File: config.mk
export PLATFORM = ihp-sg13g2
export DESIGN_NAME = vga_sync_decoder
export DESIGN_NICKNAME = d
export VERILOG_FILES = /design/src/rtl/vga_sync_decoder.sv
export SDC_FILE = /design/constraint.sdc
export NUM_CORES = 1
export LEC_CHECK = 0
export BUFFER_PORTS_ARGS = -buffer_cell sg13g2_buf_4
export CORE_MARGIN = 22
export CORE_UTILIZATION = 60
export CTS_CLUSTER_DIAMETER = 60
export DETAILED_ROUTE_END_ITERATION = 10
export PLACE_DENSITY = 0.83
export SLEW_MARGIN = 40
export SYNTH_ARGS = -nofsm -noshare
export SYNTH_HDL_FRONTEND = slang
export SYNTH_SLANG_ARGS = --single-unit
File: constraint.sdc
create_clock -name clock -period 4.65 [get_ports clock]
set_clock_uncertainty 0.05 [all_clocks]
set_input_delay 0.2325 -clock clock [delete_from_list [all_inputs] [get_ports clock]]
set_output_delay 0.2325 -clock clock [all_outputs]
set_load 0.1 [all_outputs]
File: src/rtl/vga_sync_decoder.sv
// Receive side of the CRT timing interface: measures line/frame timing from
// active-low hsync/vsync and regenerates active-video coordinates and lock.
//
// state  | meaning
// SEARCH | measuring; counting consecutive identical frames toward lock
// LOCKED | timing stable; any measurement change or counter overflow drops out
module vga_sync_decoder #(
  parameter int CountSize  = 10,
  parameter int LockFrames = 2
) (
  input  logic                 clock,
  input  logic                 reset,
  input  logic                 PixelEnable,
  input  logic                 hsync,
  input  logic                 vsync,
  input  logic [CountSize-1:0] hSynchPulse,
  input  logic [CountSize-1:0] hBackPorch,
  input  logic [CountSize-1:0] Xresolution,
  input  logic [CountSize-1:0] vSynchPulse,
  input  logic [CountSize-1:0] vBackPorch,
  input  logic [CountSize-1:0] Yresolution,
  output logic [CountSize-1:0] hTotal,
  output logic [CountSize-1:0] hSyncWidth,
  output logic [CountSize-1:0] vTotal,
  output logic [CountSize-1:0] vSyncWidth,
  output logic [CountSize-1:0] xpos,
  output logic [CountSize-1:0] ypos,
  output logic                 videoActive,
  output logic                 lineStart,
  output logic                 frameStart,
  output logic                 locked,
  output logic                 timingError
);
  localparam int MatchW = (LockFrames < 1) ? 1 : $clog2(LockFrames + 1);
  localparam logic [CountSize-1:0] CntMax     = '1;
  localparam logic [CountSize-1:0] CntOne     = CountSize'(1);
  localparam logic [CountSize-1:0] CntNearMax = CntMax - CntOne;
  localparam logic [MatchW-1:0]    MatchOne   = MatchW'(1);
  localparam logic [MatchW-1:0]    MatchGoal  = MatchW'(LockFrames);

  typedef enum logic {SEARCH, LOCKED} state_t;
  state_t state;

  logic                 hs_prev, vs_prev, primed;
  logic                 h_seen, v_seen, h_valid, v_valid, dirty;
  logic [MatchW-1:0]    match_cnt;
  logic [CountSize-1:0] hcnt, vcnt;

  logic                 h_fall, h_rise, v_fall, v_rise;
  logic                 h_sat, v_sat, h_changed, v_changed, frame_match;
  logic [CountSize-1:0] h_meas, v_meas;
  logic [CountSize:0]   hoff, hend, voff, vend;
  logic                 x_act, y_act;

  // The first enabled sample after reset only loads the history, so a sync
  // already low at release never looks like an edge.
  assign h_fall = PixelEnable & primed & hs_prev & ~hsync;
  assign h_rise = PixelEnable & primed & ~hs_prev & hsync;
  assign v_fall = h_fall & vs_prev & ~vsync;
  assign v_rise = h_fall & ~vs_prev & vsync;

  // Counters read 0 on the edge sample, so the span is the count plus one.
  assign h_meas = (hcnt == CntMax) ? hcnt : hcnt + CntOne;
  assign v_meas = (vcnt == CntMax) ? vcnt : vcnt + CntOne;

  assign h_sat = PixelEnable & ~h_fall & (hcnt == CntNearMax);
  assign v_sat = h_fall & ~v_fall & (vcnt == CntNearMax);

  assign h_changed   = h_fall & h_valid & (h_meas != hTotal);
  assign v_changed   = v_fall & v_valid & (v_meas != vTotal);
  assign frame_match = v_valid & ~dirty & ~h_changed & (v_meas == vTotal);

  assign hoff  = {1'b0, hSynchPulse} + {1'b0, hBackPorch};
  assign hend  = hoff + {1'b0, Xresolution};
  assign voff  = {1'b0, vSynchPulse} + {1'b0, vBackPorch};
  assign vend  = voff + {1'b0, Yresolution};
  assign x_act = ({1'b0, hcnt} >= hoff) && ({1'b0, hcnt} < hend);
  assign y_act = ({1'b0, vcnt} >= voff) && ({1'b0, vcnt} < vend);

  always_ff @(posedge clock) begin
    if (reset) begin
      hTotal      <= '0;
      hSyncWidth  <= '0;
      vTotal      <= '0;
      vSyncWidth  <= '0;
      xpos        <= '0;
      ypos        <= '0;
      videoActive <= 1'b0;
      lineStart   <= 1'b0;
      frameStart  <= 1'b0;
      locked      <= 1'b0;
      timingError <= 1'b0;
      hs_prev     <= 1'b1;
      vs_prev     <= 1'b1;
      primed      <= 1'b0;
      h_seen      <= 1'b0;
      v_seen      <= 1'b0;
      h_valid     <= 1'b0;
      v_valid     <= 1'b0;
      dirty       <= 1'b0;
      match_cnt   <= '0;
      hcnt        <= '0;
      vcnt        <= '0;
      state       <= SEARCH;
    end else begin
      lineStart   <= 1'b0;
      frameStart  <= 1'b0;
      timingError <= 1'b0;
      xpos        <= x_act ? hcnt - hoff[CountSize-1:0] : '0;
      ypos        <= y_act ? vcnt - voff[CountSize-1:0] : '0;
      videoActive <= x_act & y_act;

      if (PixelEnable) begin
        primed  <= 1'b1;
        hs_prev <= hsync;

        if (h_fall) begin
          hcnt      <= '0;
          lineStart <= 1'b1;
          h_seen    <= 1'b1;
          vs_prev   <= vsync;
          if (h_seen) begin
            hTotal  <= h_meas;
            h_valid <= 1'b1;
          end
          if (v_fall) begin
            vcnt       <= '0;
            frameStart <= 1'b1;
            v_seen     <= 1'b1;
            if (v_seen) begin
              vTotal  <= v_meas;
              v_valid <= 1'b1;
            end
          end else begin
            if (v_rise && v_seen) vSyncWidth <= v_meas;
            if (vcnt != CntMax) vcnt <= vcnt + CntOne;
          end
        end else begin
          if (h_rise && h_seen) hSyncWidth <= h_meas;
          if (hcnt != CntMax) hcnt <= hcnt + CntOne;
        end

        // A line-length change anywhere in a frame disqualifies that frame.
        if (v_fall) dirty <= 1'b0;
        else if (h_changed) dirty <= 1'b1;

        case (state)
          SEARCH: begin
            if (v_fall && v_seen) begin
              if (frame_match) begin
                if (match_cnt + MatchOne == MatchGoal) begin
                  state     <= LOCKED;
                  locked    <= 1'b1;
                  match_cnt <= '0;
                end else begin
                  match_cnt <= match_cnt + MatchOne;
                end
              end else begin
                match_cnt <= '0;
              end
            end
          end
          LOCKED: begin
            if (h_changed || v_changed) begin
              timingError <= 1'b1;
              locked      <= 1'b0;
              match_cnt   <= '0;
              state       <= SEARCH;
            end
          end
          default: state <= SEARCH;
        endcase

        if (h_sat || v_sat) begin
          timingError <= 1'b1;
          locked      <= 1'b0;
          match_cnt   <= '0;
          state       <= SEARCH;
        end
      end
    end
  end
endmodule
==> results of run 1 <==
-- Yosys cell counts (all sizes together) --
cell and number:
nand3b 7, nor4 25, nand2b 21, o21ai 101, and4 10, a221oi 24, and3 18, inv 54
xor2 24, or4 8, nor2b 18, nand3 51, or2 23, nor3 75, a21o 27, a21oi 114
and2 30, a22oi 31, nand2 108, nor2 158, or3 14, tiehi 1, mux2 10, buf 112
nand4 19, xnor2 84, dfrbpq 96
-- power by group through the flow --
stage                     Sequential (mW)  Combinational [mW]  Clock, mW
after global routing                 1.12               0.491      0.791
after detailed placement             1.13               0.436          0
after global placement               1.13               0.426          0
final                                1.12               0.443      0.752
after CTS                            1.12               0.438      0.762
after floorplan                      1.13               0.345          0
-- stage by stage --
stage | utilization | total power [mW]
after detailed placement | 0.697 | 1.57
after floorplan | - | 1.48
after global routing | 0.726 | 2.40
after CTS | 0.726 | 2.32
after global placement | 0.697 | 1.56
final | 0.726 | 2.32
-- logic make-up (layout without fill, tap and decap cells) --
family | after synthesis | count (layout) | share of synthesized area
simple gates | 585 | 585 | 0.329
compound gates | 297 | 297 | 0.188
buf+inv | 166 | 259 | 0.0757
xor+xnor | 108 | 108 | 0.0988
flops | 96 | 96 | 0.296
mux | 10 | 10 | 0.0114
other cells | 1 | 96 | 0.000458
-- worst max-delay path: cells and delay by family --
family	cells	cell delay (ns)
AOI/OAI and AO/OA	7	1.35
xor gates and xnor gates	2	0.53
and+or+nand+nor	3	0.47
muxes	1	0.21
buffers and inverters	2	0.29
-- metal layers --
layer / track usage / vias to the layer above / wire length, um
Metal4: 0 / 2 / 1440
Metal5: 0 / - / 25
Metal1: - / 4706 / -
Metal3: 0.146 / 291 / 13000
Metal2: 0.289 / 4014 / 18900
-- cell type report --
class	instances	area, um^2	share of cell area
clock buffers	17	749	0.0401
inverters	54	294	0.0157
tie cells	96	697	0.0373
flip-flops and latches	96	4700	0.252
repair buffers	188	2300	0.123
multi-input cells	1000	9950	0.532
-- sequential cells by signal, indices dropped and copies added (netlist names), 2 cells and up --
signal / flops
match_cnt: 2
hTotal: 10
hSyncWidth: 10
xpos: 10
vSyncWidth: 10
vcnt: 10
hcnt: 10
vTotal: 10
ypos: 10
-- final timing paths --
path	startpoint	end	depth (start not counted)
worst max-delay path	vBackPorch[1]	ypos[1]$_SDFF_PP0_	15
worst min-delay path	PixelEnable	timingError$_SDFF_PP0_	3
worst max register to register	hcnt[0]$_SDFFE_PP0P_	xpos[1]$_SDFF_PP0_	14
worst min register to register	match_cnt[1]$_SDFFE_PP0P_	match_cnt[1]$_SDFFE_PP0P_	2
==> flow_summary.ini, run 1 <==
[status]
outcome = finished with violations
violations = fanout limit

[sta]
slew_viol_final = 0
post-route-period-util = 0.645
setup_viol = 0
maxSlewHeadroom = 0.741
setup_slack_ns = 1.65
holdWs_ns = 0.0824
hold_viol_final = 0
rsz0062_at_grt = false
finalSetupTns_ns = 0
tightest_slew_ns = 0.650
fanout_violations = 1
period_minus_slack_ns = 3.00
fmax_mhz = 333

[cells_and_area]
final_cell_mix = nor2_1 (158), buf_4 (129), a21oi_1 (114), nand2_1 (108), o21ai_1 (101)
diodes = 0
final_common_cell = nor2_1
final_cell_area_um2 = 18700
final_cell_count_no_fill = 1451
fill_cells = 1288
fin_nets = 1518
area_growth_syn_to_layout_pct = 17.9
drive_above_1_share = 0.108

[cts]
path_clk_slew_ns = 0.03
htreeDepth = 4
postCtsSetupBuffers = 0
root_buffer = buf_8
cts_sinks = 96
ctsResizeCount = 0
cts_buffers = 17
clk_latency_ns = 0.30
cts_max_path_buffers = 2
cts_hold_buf = 0
cts_tree = built

[setup_path]
crit_type = in -> reg
crit_chain = buf_4, a21oi_1, a221oi_1, a221oi_1, o21ai_1, xnor2_1, xnor2_1, mux2_1, a21o_1, and4_1, a221oi_1, o21ai_1, or4_1, buf_1, nor3_2
crit_arrival_ns = 3.11
slowest_stage = a221oi_1
cp.required_ns = 4.76
cp-start-kind = primary input
cp_common_cell = a221oi_1
crit_fanout = 7
r2r_setup_slack_ns = 1.84
setup.worst_path.end_class = flop
crit_path_max_incr_delay_ns = 0.44

[routing]
viasPerCell = 6.21
drc = 0
wirelength_um = 33300
vias = 9013
ant_nets = 0
wl_per_cell_um = 23.0
initialDrtViolationCount = 497
first_pass_iters = 4

[placement]
io_buffers = 129
dp.cells = 1434
post-place-ws_ns = 1.36
routabilityCongestion = 0.541
placed_area_um2 = 17900
hpwl_um = 27300

[synth]
yosysUniqueCellTypes = 31
syn_area_per_cell_um2 = 12.6
yosysSeqAreaShare = 0.296
syn_area_um2 = 15900
ys.warnings.count = 1
ys_ff_latch = 96
netlist.area_leader.share = 0.296
synth_area_leaders = dfrbpq_1 (30%), xnor2_1 (7.7%), nor2_1 (7.2%), a21oi_1 (6.5%), o21ai_1 (5.8%)
netlist.top_cell.by_area = dfrbpq_1
netlist_instances = 1263

[global_routing]
antenna_found_initial = 0
track_usage = 0.105
grt_pass1_vias = 8613
grt_pass1_wl_um = 53900
grt_overflow = 0
grt_max_degree = 17

[floorplan]
nWellTaps = 0
row_count = 42
die-width_um = 207
die-area_um2 = 42700
die_y_um = 207
initial_core_util = 0.616
io_pins = 130
core_area_um2 = 25800

[power_and_ir_drop]
p_sw_uw = 501
power-per-cell-area_nw_per_um2 = 124
sw_frac_of_total = 0.216
pwr-share-comb = 0.191
p_clk_frac = 0.324
p_seq_frac = 0.484
leakage_nw = 543
vdd_ir_drop_max_mv = 3.28
internal-power_mw = 1.82

[run]
max_cap_viol_count = 0

[min_path]
hp-class = in -> reg
Note: power is estimated with default switching activity, not from simulation.
==> run 2, diff against run 1 <==
--- a/config.mk
+++ b/config.mk
@@ -7,10 +7,10 @@
 export LEC_CHECK = 0
 export BUFFER_PORTS_ARGS = -buffer_cell sg13g2_buf_4
 export CORE_MARGIN = 22
-export CORE_UTILIZATION = 60
+export CORE_UTILIZATION = 55
 export CTS_CLUSTER_DIAMETER = 60
 export DETAILED_ROUTE_END_ITERATION = 10
-export PLACE_DENSITY = 0.83
+export PLACE_DENSITY = 0.8
 export SLEW_MARGIN = 40
 export SYNTH_ARGS = -nofsm -noshare
 export SYNTH_HDL_FRONTEND = slang
==> constraint.sdc (replaced) <==
create_clock -name clock -period 2.5 [get_ports clock]
set_clock_uncertainty 0.05 [all_clocks]
set_input_delay 0.125 -clock clock [delete_from_list [all_inputs] [get_ports clock]]
set_output_delay 0.125 -clock clock [all_outputs]
set_load 0.1 [all_outputs]
==> run 2 against run 1 <==
Compared with the run above:
- the run still ends with fanout limit unresolved
- die area increased by 7.1%
- utilization decreased by 3.6 points
- sequential power increased by 87%
- critical endpoint is now xpos[3]$_SDFF_PP0_
==> flow_summary.ini, run 2 (synthesized netlist as in run 1, its figures left out) <==
[status]
outcome = finished with violations
violations = fanout limit

[routing]
wl_per_cell_um = 22.4
drc = 0
initialDrtViolationCount = 547
wirelength_um = 34500
first_pass_iters = 4
vias = 9318
viasPerCell = 6.05
ant_nets = 0

[power_and_ir_drop]
leakage_nw = 641
vdd_ir_drop_max_mv = 4.26
power-per-cell-area_nw_per_um2 = 226

[cts]
cts_sinks = 96
cts_tree = built
clk_latency_ns = 0.30
cts_buffers = 17
root_buffer = buf_8
htreeDepth = 4
path_clk_slew_ns = 0.03
cts_max_path_buffers = 2

[setup_path]
cp_common_cell = a221oi_1
crit_chain = buf_2, or2_1, a22oi_1, nand3_1, a21o_1, a221oi_1, buf_1, a221oi_1, or4_1, a221oi_1, or3_1, a221oi_1, o21ai_1, buf_4, buf_2, nor3_1
cp-start-kind = flop
crit_fanout = 8
r2r-start = hcnt[0]$_SDFFE_PP0P_
crit_arrival_ns = 2.49
crit_type = reg -> reg
r2r_end = xpos[3]$_SDFF_PP0_
worstPathBufferInverterCount = 4
r2r_setup_slack_ns = 0.13
worst-path-stages = 16
worstSetupEndpoint = xpos[3]$_SDFF_PP0_
setup.worst_path.end_class = flop
cp.required_ns = 2.63
crit_path_max_incr_delay_ns = 0.26
ff2ff_path_depth = 16
cp_top_family = compound AO/OA/AOI/OAI gates
slowest_stage = or4_1
crit_start = hcnt[0]$_SDFFE_PP0P_

[global_routing]
antenna_found_initial = 0
grt_pass1_wl_um = 55000
grt_overflow = 0
grt_max_degree = 17
track_usage = 0.101
grt_pass1_vias = 8810

[floorplan]
io_pins = 130
die-width_um = 214
nWellTaps = 0
die_y_um = 214
core_area_um2 = 28200
die-area_um2 = 45700
initial_core_util = 0.563
row_count = 44

[cells_and_area]
final_cell_mix = nor2_1 (157), buf_4 (131), buf_1 (130), a21oi_1 (114), nand2_1 (107)
seq_area_um2 = 4700
fin_util = 0.690
final_common_cell = nor2_1
diodes = 0
fill_cells = 1509
drive_above_1_share = 0.116
area_growth_syn_to_layout_pct = 22.6
multi_input_area_um2 = 9980
fin_nets = 1607

[sta]
setup_slack_ns = 0.135
post-route-period-util = 0.946
maxSlewHeadroom = 0.818
period_minus_slack_ns = 2.37
fanout_violations = 1
fmax_mhz = 423
finalSetupTns_ns = 0
slew_viol_final = 0
rsz0062_at_grt = true
setup_viol = 0
holdWs_ns = 0.0569
tightest_slew_ns = 0.457
hold_viol_final = 0

[run]
max_cap_viol_count = 0

[min_path]
hp-class = in -> reg

[placement]
post-place-ws_ns = -0.131
routabilityCongestion = 0.549
hpwl_um = 28300
io_buffers = 129
-- run 2: how the worst min path moves through the flow --
stage	startpoint	end	slack, ns	depth (start not counted)
finish	vsync	vs_prev$_SDFFE_PP1P_	0.06	4
global route	vsync	vs_prev$_SDFFE_PP1P_	0.06	4
CTS	vsync	vs_prev$_SDFFE_PP1P_	0.05	4
detailed placement	match_cnt[1]$_SDFFE_PP0P_	match_cnt[1]$_SDFFE_PP0P_	0.22	2
global placement	match_cnt[1]$_SDFFE_PP0P_	match_cnt[1]$_SDFFE_PP0P_	0.23	2
floorplan	match_cnt[1]$_SDFFE_PP0P_	match_cnt[1]$_SDFFE_PP0P_	0.21	2
-- run 2: worst reg2reg max path, delay by kind of cell (launching register included) --
family,cells,stage delay [ns]
DFF,1,0.17
buffers and inverters,4,0.47
and+or+nand+nor,5,0.69
AOI/OAI and AO/OA,7,0.87
-- run 2: report_power, final --
part           switching (mW)  internal (mW)
sequential            0.00427           2.08
clock                   0.454          0.957
combinational           0.505          0.384
total                   0.963           3.42
-- run 2: final cells by class --
cell class                 count  share of cell area
multi-input combinational   1000               0.513
sequential                    96               0.242
timing repair buffer         277               0.155
clock buffer                  17              0.0385
tie                           96              0.0358
inverter                      54              0.0151
-- run 2: stage by stage --
stage	instance area, um^2	total power, mW	cells
after floorplan	16600	2.75	1358
after global placement	18500	2.95	1509
after global routing	19400	4.56	1540
final	19400	4.39	1540
after detailed placement	18500	2.97	1509
after CTS	19300	4.38	1528
-- run 2: what timing repair did --
item                       4_1_cts  5_1_grt
gates resized for setup          0        6
setup endpoints to repair        0       20
hold endpoints to repair         5        0
setup buffers                    0       12
hold buffers                     2        0
-- run 2: per-layer routing --
metal	vias to the layer above	wire (um)	track usage	share of wire
Metal5	-	39	0.000461	0.0011
Metal4	2	1330	0.00206	0.039
Metal3	255	13600	0.140	0.39
Metal2	4171	19500	0.275	0.57
Metal1	4890	-	-	-
==> run 3, diff against run 2 <==
--- a/config.mk
+++ b/config.mk
@@ -7,10 +7,9 @@
 export LEC_CHECK = 0
 export BUFFER_PORTS_ARGS = -buffer_cell sg13g2_buf_4
 export CORE_MARGIN = 22
-export CORE_UTILIZATION = 55
+export CORE_UTILIZATION = 45
 export CTS_CLUSTER_DIAMETER = 60
 export DETAILED_ROUTE_END_ITERATION = 10
-export PLACE_DENSITY = 0.8
 export SLEW_MARGIN = 40
 export SYNTH_ARGS = -nofsm -noshare
 export SYNTH_HDL_FRONTEND = slang
==> constraint.sdc (replaced) <==
create_clock -name clock -period 2.4 [get_ports clock]
set_clock_uncertainty 0.05 [all_clocks]
set_input_delay 0.12 -clock clock [delete_from_list [all_inputs] [get_ports clock]]
set_output_delay 0.12 -clock clock [all_outputs]
set_load 0.1 [all_outputs]
==> run 3 against run 2 <==
Compared with the run above:
- non-clock buffer count rose by 102
- the flow still finishes with violations (fanout limit)
- largest cell class unchanged
- sequential share of layout area fell by 1.0 points
- worst setup slack improved by 0.020 ns
==> flow_summary.ini, run 3 (synthesized netlist as in run 1, its figures left out) <==
[setup_path]
crit_fanout = 4
worstPathBufferInverterCount = 6
r2r-start = hcnt[0]$_SDFFE_PP0P_
crit_chain = buf_4, buf_1, a22oi_1, o21ai_1, buf_1, a22oi_1, a21o_1, a221oi_1, buf_1, nor2_2, buf_1, o21ai_1, a22oi_1, and4_1, a221oi_1, o21ai_1, or4_1, buf_2, nor3_2
cp-start-kind = primary input
slowest_stage = a221oi_1
cp_common_cell = buf_1
setup.worst_path.end_class = flop
crit_path_max_incr_delay_ns = 0.21
cp_top_family = compound AO/OA/AOI/OAI gates
crit_start = vBackPorch[1]
crit_arrival_ns = 2.37
cp.required_ns = 2.52
crit_type = in -> reg

[routing]
ant_nets = 0
viasPerCell = 5.71
metal3_length_um = 14200
wl_metal2_um = 20000
drc = 0
wirelength_um = 34900
initialDrtViolationCount = 453
wl_per_cell_um = 21.2
vias = 9382
first_pass_iters = 4
route.metal4.wl_um = 718

[status]
outcome = finished with violations
violations = fanout limit

[global_routing]
antenna_found_initial = 0
grt_overflow = 0
grt_max_degree = 17
track_usage = 0.0854
grt_pass1_wl_um = 55900
grt_pass1_vias = 9070

[cells_and_area]
final_common_cell = buf_1
area_growth_syn_to_layout_pct = 28.1
final_cell_mix = buf_1 (216), nor2_1 (156), buf_4 (130), a21oi_1 (112), nand2_1 (107)
diodes = 0
fin_nets = 1709
final_cell_count_no_fill = 1642
fill_cells = 2013
drive_above_1_share = 0.123

[power_and_ir_drop]
power-per-cell-area_nw_per_um2 = 229
leakage_nw = 995
finalPower_mw = 4.65
vdd_ir_drop_max_mv = 8.58

[sta]
post-route-period-util = 0.935
fanout_violations = 1
period_minus_slack_ns = 2.24
maxSlewHeadroom = 0.811
fmax_mhz = 445
setup_viol = 0
rsz0062_at_grt = true
slew_viol_final = 0
hold_viol_final = 0
holdWs_ns = 0.0498
tightest_slew_ns = 0.475

[floorplan]
die-width_um = 232
row_count = 49
die_y_um = 232
die-area_um2 = 53700
initial_core_util = 0.458
core_area_um2 = 34700
io_pins = 130
nWellTaps = 0

[placement]
dp.cells = 1604
hpwl_um = 29300
io_buffers = 129
routabilityCongestion = 0.531

[run]
max_cap_viol_count = 0

[cts]
cts_max_path_buffers = 2
cts_tree = built
cts_buffers = 17
cts_sinks = 96
root_buffer = buf_8
path_clk_slew_ns = 0.03
clk_latency_ns = 0.30
htreeDepth = 4

[min_path]
hp-class = in -> reg
hp-start = vsync
[run 3: metrics by stage]
stage / TNS [ns] / instance area (um^2) / worst slack, ns / util
5_1_grt: -0.277 / 20300 / -0.0344 / 0.586
2_1_floorplan: -0.100 / 16600 / -0.0104 / -
4_1_cts: 0 / 20100 / 0.0868 / 0.579
3_3_place_gp: -2.03 / 19300 / -0.172 / 0.556
3_5_place_dp: -3.02 / 19300 / -0.216 / 0.556
6_report: 0 / 20300 / 0.155 / 0.586
[run 3: report_power, final]
group / switching, mW / internal, mW / total [mW]
clock network: 0.467 / 0.997 / 1.47
logic: 0.544 / 0.461 / 1.00
registers: 0.00453 / 2.17 / 2.18
[run 3: layout make-up]
type                            count  area (um^2)  area share
Sequential cell                    96         4700       0.232
Inverter                           54          296      0.0146
Multi-Input combinational cell   1000        10000       0.493
Clock buffer                       17          749      0.0369
Timing Repair Buffer              379         3860       0.190
Tie cell                           96          697      0.0343
[run 3: routing by layer]
metal   vias to the layer above  global-route usage  share of wire
Metal5                        -                   0              0
Metal1                     5102                   -              -
Metal2                     4120               0.227           0.57
Metal4                        0                   0          0.021
Metal3                      160               0.126           0.41
[run 3: worst reg2reg max path: stages, from the launching register on]
cell	delay (ns)
dfrbpq_2	0.19
inv_2	0.03
o21ai_1	0.07
o21ai_1	0.15
nand3_1	0.13
a21o_1	0.14
a221oi_1	0.20
a221oi_1	0.12
or4_1	0.29
a221oi_1	0.14
or4_1	0.12
nand3_1	0.08
o21ai_1	0.11
buf_2	0.13
nor3_1	0.06
buf_2	0.09
[run 3: repair_timing]
action / CTS / global route
hold endpoints to repair: 3 / 0
hold buffers: 2 / 0
setup buffers: 0 / 19
endpoints found under the setup margin: 0 / 25
resized for setup: 0 / 20
[run 3: final timing paths]
path              slack [ns]  depth (start not counted)                   endpoint
hold reg to reg         0.24                          2  match_cnt[1]$_SDFFE_PP0P_
setup reg to reg        0.19                         15         xpos[1]$_SDFF_PP0_
setup / recovery        0.16                         19         ypos[8]$_SDFF_PP0_
hold / removal          0.05                          4       vs_prev$_SDFFE_PP1P_
